`src/rtl/effect_chain_xfade.sv`:
```
// Serial N-stage effect chain: each stage crossfades between a latency-matched dry copy and its
// external effect return. Optional peak meter on the output when EFFECT_CHAIN_PEAK_EN is defined.
module effect_chain_xfade #(
  parameter int                      DATA_WIDTH = 32,
  parameter int                      NUM_STAGES = 4,
  parameter logic [NUM_STAGES*8-1:0] STAGE_LAT  = {NUM_STAGES{8'd1}},
  parameter int                      FADE_BITS  = 6
) (
  input  logic                             clk,
  input  logic                             rst,
  input  logic                             sample_valid,
  input  logic [DATA_WIDTH-1:0]            audio_in,
  output logic [DATA_WIDTH-1:0]            audio_out,
  output logic                             audio_out_valid,
  input  logic [NUM_STAGES-1:0]            enable,
  output logic [NUM_STAGES*DATA_WIDTH-1:0] fx_send_data,
  output logic [NUM_STAGES-1:0]            fx_send_valid,
  input  logic [NUM_STAGES*DATA_WIDTH-1:0] fx_ret_data,
  input  logic [NUM_STAGES-1:0]            fx_ret_valid,
  output logic [NUM_STAGES-1:0]            fading,
`ifdef EFFECT_CHAIN_PEAK_EN
  input  logic                             peak_clr,
  output logic [DATA_WIDTH-2:0]            peak_level,
`endif
  output logic                             align_err
);

  localparam int DW = DATA_WIDTH;
  localparam int GW = FADE_BITS + 1;
  localparam int PW = DW + FADE_BITS + 2;
  localparam logic [GW-1:0] G_MAX = {1'b1, {FADE_BITS{1'b0}}};

  typedef enum logic [1:0] {BYPASS, FADE_IN, WET, FADE_OUT} state_t;

  // Slot 0 is the chain input, slot i+1 is the mix output of stage i.
  logic [(NUM_STAGES+1)*DW-1:0] chain_data;
  logic [NUM_STAGES:0]          chain_valid;
  logic [NUM_STAGES-1:0]        err_hit;

  assign chain_data[DW-1:0] = audio_in;
  assign chain_valid[0]     = sample_valid;

  generate
    for (genvar gi = 0; gi < NUM_STAGES; gi++) begin : g_stage
      localparam int LAT = int'(STAGE_LAT[gi*8 +: 8]);

      logic [DW-1:0]        dly_data [LAT];
      logic                 dly_valid [LAT];
      logic [DW-1:0]        dry;
      logic [DW-1:0]        wet;
      logic [DW-1:0]        mix;
      logic [DW-1:0]        y_reg;
      logic                 dry_v;
      logic                 y_valid_reg;
      logic [GW-1:0]        g_reg;
      logic [GW-1:0]        g_next;
      logic signed [DW:0]   diff;
      logic signed [PW-1:0] prod;
      state_t               state_reg;

      assign fx_send_data[gi*DW +: DW] = chain_data[gi*DW +: DW];
      assign fx_send_valid[gi]         = chain_valid[gi];

      always_ff @(posedge clk or posedge rst) begin
        if (rst) begin
          for (int k = 0; k < LAT; k++) begin
            dly_data[k]  <= '0;
            dly_valid[k] <= 1'b0;
          end
        end else begin
          dly_data[0]  <= chain_data[gi*DW +: DW];
          dly_valid[0] <= chain_valid[gi];
          for (int k = 1; k < LAT; k++) begin
            dly_data[k]  <= dly_data[k-1];
            dly_valid[k] <= dly_valid[k-1];
          end
        end
      end

      assign dry   = dly_data[LAT-1];
      assign dry_v = dly_valid[LAT-1];
      assign wet   = fx_ret_valid[gi] ? fx_ret_data[gi*DW +: DW] : '0;

      // Gain holds on the sample that changes direction, so fades never jump.
      always_comb begin
        g_next = g_reg;
        if (state_reg == FADE_IN && enable[gi] && g_reg != G_MAX)
          g_next = g_reg + GW'(1);
        else if (state_reg == FADE_OUT && !enable[gi] && g_reg != '0)
          g_next = g_reg - GW'(1);
      end

      assign diff = $signed({wet[DW-1], wet}) - $signed({dry[DW-1], dry});
      assign prod = PW'(diff) * PW'($signed({1'b0, g_next}));
      assign mix  = dry + DW'(prod >>> FADE_BITS);

      assign err_hit[gi] = (state_reg != BYPASS) && (dry_v != fx_ret_valid[gi]);
      assign fading[gi]  = (state_reg == FADE_IN) || (state_reg == FADE_OUT);
      assign chain_data[(gi+1)*DW +: DW] = y_reg;
      assign chain_valid[gi+1]           = y_valid_reg;

      always_ff @(posedge clk or posedge rst) begin
        if (rst) begin
          state_reg   <= BYPASS;
          g_reg       <= '0;
          y_reg       <= '0;
          y_valid_reg <= 1'b0;
        end else begin
          y_valid_reg <= dry_v;
          if (dry_v) begin
            y_reg <= mix;
            g_reg <= g_next;
            case (state_reg)
              BYPASS:   if (enable[gi]) state_reg <= FADE_IN;
              FADE_IN:  if (!enable[gi]) state_reg <= (g_reg == '0) ? BYPASS : FADE_OUT;
                        else if (g_next == G_MAX) state_reg <= WET;
              WET:      if (!enable[gi]) state_reg <= FADE_OUT;
              FADE_OUT: if (enable[gi]) state_reg <= (g_reg == G_MAX) ? WET : FADE_IN;
                        else if (g_next == '0) state_reg <= BYPASS;
              default:  state_reg <= BYPASS;
            endcase
          end
        end
      end
    end
  endgenerate

  always_ff @(posedge clk or posedge rst) begin
    if (rst) begin
      audio_out       <= '0;
      audio_out_valid <= 1'b0;
      align_err       <= 1'b0;
    end else begin
      audio_out_valid <= chain_valid[NUM_STAGES];
      if (chain_valid[NUM_STAGES])
        audio_out <= chain_data[NUM_STAGES*DW +: DW];
      if (|err_hit)
        align_err <= 1'b1;
    end
  end

`ifdef EFFECT_CHAIN_PEAK_EN
  logic [DW-2:0] abs_out;

  // The most negative sample has no positive twin; clamp it to full scale.
  always_comb begin
    if (!audio_out[DW-1])
      abs_out = audio_out[DW-2:0];
    else if (audio_out[DW-2:0] == '0)
      abs_out = '1;
    else
      abs_out = (DW-1)'(-audio_out);
  end

  always_ff @(posedge clk or posedge rst) begin
    if (rst)
      peak_level <= '0;
    else if (peak_clr)
      peak_level <= '0;
    else if (audio_out_valid && abs_out > peak_level)
      peak_level <= abs_out;
  end
`endif

endmodule

```
`config.mk`:
```
export PLATFORM = ihp-sg13g2
export DESIGN_NAME = effect_chain_xfade
export DESIGN_NICKNAME = d
export VERILOG_FILES = /design/src/rtl/effect_chain_xfade.sv
export SDC_FILE = /design/constraint.sdc
export NUM_CORES = 2
export LEC_CHECK = 0
export BUFFER_PORTS_ARGS = -buffer_cell sg13g2_buf_2
export CORE_AREA = 22 22 549 552
export DETAILED_ROUTE_END_ITERATION = 10
export DIE_AREA = 0 0 571 574
export GPL_TIMING_DRIVEN = 0
export HOLD_SLACK_MARGIN = 0.12
export MAX_ROUTING_LAYER = Metal4
export PLACE_DENSITY = 0.66
export SLEW_MARGIN = 20
export SYNTH_ARGS = -nofsm -noshare
export SYNTH_HDL_FRONTEND = slang
export SYNTH_SLANG_ARGS = --single-unit
```
`constraint.sdc`:
```
create_clock -name clk -period 18.4 [get_ports clk]
set_input_delay 2.76 -clock clk [delete_from_list [all_inputs] [get_ports clk]]
set_output_delay 2.76 -clock clk [all_outputs]
set_load 0.01 [all_outputs]
```
Yosys cells after proc, flatten, opt, wreduce, memory -nomap -nowiden --
Index checks and enable logic that the tools add are counted. W data, S select, Z words.
Storage, ports and cells: bits in registers 334, input port bits 171, output and inout bits 170
Cells by class: $add $sub $neg 16, multipliers 4, equal/unequal tests 44, mux-type cells 48, reductions and logical operators 53
Operator list (count):
- $mul A33 B8 Y38 | 4
- $sub A32 B32 Y33 | 4
- $add A32 B32 Y32 | 4
- $mux W32 | 4
- $mux W2 | 32
- $eq A7 B7 Y1 const B | 8
- $logic_not A7 Y1 | 8
- $mux W7 | 8
- $pmux W2 S4 | 4
- $add A7 B1 Y7 const B | 4
- $ne A7 B7 Y1 const B | 4
- $reduce_bool A7 Y1 | 4
- $sub A7 B1 Y7 const B | 4
- $ne A3 B2 Y1 const B | 8
- $logic_and A1 B1 Y1 | 20
- $reduce_and A5 Y1 | 4
- $eq A2 B2 Y1 const B | 8
- $ne A2 B2 Y1 const B | 8
- $eq A2 B1 Y1 const B | 4
- $logic_not A2 Y1 | 4
- $reduce_bool A2 Y1 | 4
- $logic_not A1 Y1 | 4
- $logic_or A1 B1 Y1 | 4
- $ne A1 B1 Y1 | 4
- $reduce_or A4 Y1 | 1

Longest topological paths before layout --
depth in word-level cells 9, gate-level depth with buffers 67, mapped depth without buffers 46

Worst setup path after synthesis --
No wires, ideal clock.
path kind input to register, from in fx_ret_data[64], to reg g_stage[2].y_reg[30], setup time 118 ps, arrival time 9097 ps, required time 18282 ps, slack 9185 ps, stages 63, buffers on the path 17, cells stage by stage buf_4 -> nand2b_1 -> buf_2 -> a21o_1 -> a22oi_1 -> buf_2 -> o21ai_1 -> buf_2 -> a21oi_1 -> buf_4 -> mux2_1 -> buf_4 -> o21ai_1 -> buf_2 -> xor2_1 -> xor2_1 -> xnor2_1 -> xor2_1 -> [27 not listed] -> o21ai_1 -> buf_4 -> a221oi_1 -> nor3_2 -> buf_4 -> a221oi_1 -> nor4_2 -> o21ai_1 -> a22oi_1 -> o21ai_1 -> buf_4 -> a21oi_2 -> o21ai_1 -> buf_4 -> a21oi_2 -> o21ai_1 -> xnor2_1 -> mux2_1
On the way: word-level cells in the longest chain between the ends 4
Ends and longest elaborated chain:
- start: declaration | line 18 | input logic [NUM_STAGES*DATA_WIDTH-1:0] fx_ret_data,
- $mux W32 | line 82 | assign wet = fx_ret_valid[gi] ? fx_ret_data[gi*DW +: DW] : '0;
- $sub A32 B32 Y33 | line 93 | assign diff = $signed({wet[DW-1], wet}) - $signed({dry[DW-1], dry});
- $mul A33 B8 Y38 | line 94 | assign prod = PW'(diff) * PW'($signed({1'b0, g_next}));
- $add A32 B32 Y32 | line 95 | assign mix = dry + DW'(prod >>> FADE_BITS);
- end signal: assignment | line 111 | y_reg <= mix;
- end: declaration | line 52 | logic [DW-1:0] y_reg;
No other way between the ends. A chain may end at the register's enable or synchronous reset.

Final worst setup path --
from in fx_ret_valid[3], to reg g_stage[3].y_reg[30]
On the way: word-level cells in the longest chain between the ends 4
Ends and longest elaborated chain:
- start: declaration | line 19 | input logic [NUM_STAGES-1:0] fx_ret_valid,
- $mux W32 | line 82
- $sub A32 B32 Y33 | line 93
- $mul A33 B8 Y38 | line 94
- $add A32 B32 Y32 | line 95
- end signal: assignment | line 111
- end: declaration | line 52
No other way between the ends.

==> impl_metrics.env <==
export IMPL_placedInstanceArea_mm2=0.144
export IMPL_tightest_slew_ns=0.628
export IMPL_critPathKind="in -> reg"
export IMPL_outcome="finished clean"
export IMPL_hold_buffers=0
export IMPL_area_growth_pct=6.18
export IMPL_fin_setup_tns_ns=0
export IMPL_arrival_ns=11.28
export IMPL_min_path_cells=0
export IMPL_clk_pin_slew_ns=0.03
export IMPL_root_buffer="buf_16"
export IMPL_io_buffers=248
export IMPL_postSynthAreaPerCell_um2=10.9
export IMPL_fin_cells=13500
export IMPL_grt_pass1_vias=81500
export IMPL_ioPinCount=341
export IMPL_r2r_end="g_stage[2].y_reg[31]$_DFFE_PP0P_"
export IMPL_drv_fanout=0
export IMPL_cap_violations=0
export IMPL_grt_busiest_layer="Metal2"
export IMPL_die_area_mm2=0.328
export IMPL_syn_instance_count=12600
export IMPL_ys_flop_type="dfrbpq_1"
export IMPL_antenna_left=0
export IMPL_grt_max_degree=9
export IMPL_grt_pass1_wl_mm=563
export IMPL_synthTopCellsByArea="xnor2_1 (14%), dfrbpq_1 (12%), o21ai_1 (7.5%)"
export IMPL_cp_start_kind="primary input"
export IMPL_synth_top_area_share_pct=13.6
export IMPL_die_w_um=571
export IMPL_drt_iter0_drc=6973
export IMPL_cp_common_cell="buf_2"
export IMPL_cts_made_buffers=52
export IMPL_viasPerCell=6.61
export IMPL_cts_sinks=334
export IMPL_place_congestion=0.657
export IMPL_clk_latency_ns=0.33
export IMPL_drt_pass1_iterations=9
export IMPL_stdcell_area_mm2=0.146
export IMPL_cp_slowest_stage_delay_ns=0.25
export IMPL_min_delay_path_class="reg -> reg"
export IMPL_final_common_cell="buf_1"
export IMPL_r2r_start="g_stage[2].dly_data[0]$_DFF_PP0_"
export IMPL_wirelength_mm=378
export IMPL_grt_use_metal3_pct=19.1
export IMPL_grtUsagemetal2_pct=36.6
export IMPL_clock_skew_ns=0.0240
export IMPL_path_max_fanout=8
export IMPL_die_height_um=574
export IMPL_setup_viol=0
export IMPL_synth_cell_types=40
export IMPL_finalHoldViolCount=0
export IMPL_cp_data_required_time_ns=18.60
export IMPL_drive_above_1_share_pct=8.22
export IMPL_grt_use_metal4_pct=3.53
export IMPL_seq_area_frac_synth_pct=11.9
export IMPL_placementRows=140
export IMPL_cts_tree="built"
export IMPL_synth_top_area_cell="xnor2_1"
export IMPL_post_cts_setup_buffers=0
export IMPL_fill_cells=17300
export IMPL_min_period_over_period_pct=60.2
export IMPL_cts_resized=0
export IMPL_final_nets=13600
export IMPL_reg2reg_setup_slack_ns=9.83
export IMPL_max_freq_ghz=0.0903
export IMPL_coreArea_mm2=0.279
export IMPL_maxSlewHeadroom_pct=75.0
export IMPL_initial_core_util_pct=49.5
export IMPL_routedWlPerCell_um=28.1
export IMPL_slowest_stage="buf_1"
export IMPL_crit_path_end_kind="flip-flop"
export IMPL_worstHoldEndpoint="g_stage[2].dly_data[15]$_DFF_PP0_"
export IMPL_r2r_cells=66
export IMPL_hp_start="g_stage[1].y_reg[15]$_DFFE_PP0P_"
export IMPL_rsz0062_at_grt="false"
export IMPL_ys_seq_elements=334
export IMPL_overflow=0
export IMPL_syn_nets=12800
export IMPL_h_tree_depth=3
export IMPL_fin_crit_ns=11.07
export IMPL_route_detailed_drc=0
export IMPL_clk_path_buf_depth=3
export IMPL_num_vias=88900
export IMPL_layout_common_cells="buf_1 (1649), nand2_1 (1389), nor2_1 (1314)"
export IMPL_grt_use_total_pct=19.7
export IMPL_holdWs_ns=0.213
export IMPL_dp_cells=13400
export IMPL_syn_cell_area_mm2=0.138
export IMPL_tapCellCount=0
export IMPL_yosys_warnings=1
export IMPL_dp_hpwl_mm=322
export IMPL_drv_slew=0
export IMPL_antenna_found_initial=13
-- how the worst max path moves through the flow --
stage	start	to	slack, ns	cells past startpoint
global placement	rst	audio_out[31]$_DFFE_PP0P_	6.58	2
detailed placement	fx_ret_valid[3]	g_stage[3].y_reg[30]$_DFFE_PP0P_	7.08	69
global route	fx_ret_valid[3]	g_stage[3].y_reg[31]$_DFFE_PP0P_	6.62	69
finish	fx_ret_valid[3]	g_stage[3].y_reg[30]$_DFFE_PP0P_	7.33	69
floorplan	fx_ret_data[64]	g_stage[2].y_reg[30]$_DFFE_PP0P_	9.18	63
CTS	fx_ret_valid[3]	g_stage[3].y_reg[30]$_DFFE_PP0P_	7.45	69
-- final cells by class --
type,instances,area (µm²),area share (%)
antenna,2,10.9,0.00743
buffer,1800,16100,11.0
clock buffer,59,2630,1.80
clock inverter,3,18.1,0.0124
inverter,438,2410,1.64
multi-input combinational,10100,103000,70.3
sequential,334,16400,11.2
timing repair buffer,745,5860,4.00
-- cells in the mapped netlist, types with 218 or more instances --
cell type / number
a21o_1: 284
a21oi_1: 1024
a221oi_1: 251
a22oi_1: 271
and2_1: 305
buf_1: 1152
buf_2: 399
dfrbpq_1: 334
inv_1: 428
nand2_1: 1389
nand2b_1: 356
nand3_1: 368
nor2_1: 1314
nor2b_1: 231
nor3_1: 290
o21ai_1: 1137
or2_1: 218
xnor2_1: 1294
xor2_1: 410
-- worst max-delay path, delay by kind of cell --
kind	cells	cell delay, ns
AO/OA/AOI/OAI	21	2.58
XOR/XNOR	6	0.89
buffers and inverters	25	3.49
multiplexers	1	0.11
AND/OR/NAND/NOR	16	1.43
-- cell families (layout without fill, tap and decap cells) --
family | Yosys count | after routing | synth area share [%]
AND/OR/NAND/NOR | 5170 | 5170 | 32.2
AO/OA/AOI/OAI | 3011 | 3011 | 22.1
buffers and inverters | 2238 | 3045 | 13.4
XOR/XNOR | 1704 | 1704 | 17.9
flip-flops | 334 | 334 | 11.9
multiplexers | 189 | 189 | 2.49
other | 0 | 2 | 0
-- per-layer routing --
metal | wire (µm) | vias up
Metal1 | - | 43600
Metal5 | 0 | -
Metal4 | 47100 | 0
Metal3 | 142000 | 4773
Metal2 | 189000 | 40500
-- stage by stage --
step | utilization, % | worst slack, ns
3_3_place_gp | 50.3 | 6.58
4_1_cts | 52.6 | 7.45
6_report | 52.6 | 7.33
2_1_floorplan | - | 9.18
3_5_place_dp | 51.6 | 7.08
5_1_grt | 52.6 | 6.62
Power is not shown: default switching activity piles up to over one toggle a cycle in this logic, so the estimate is an artifact.
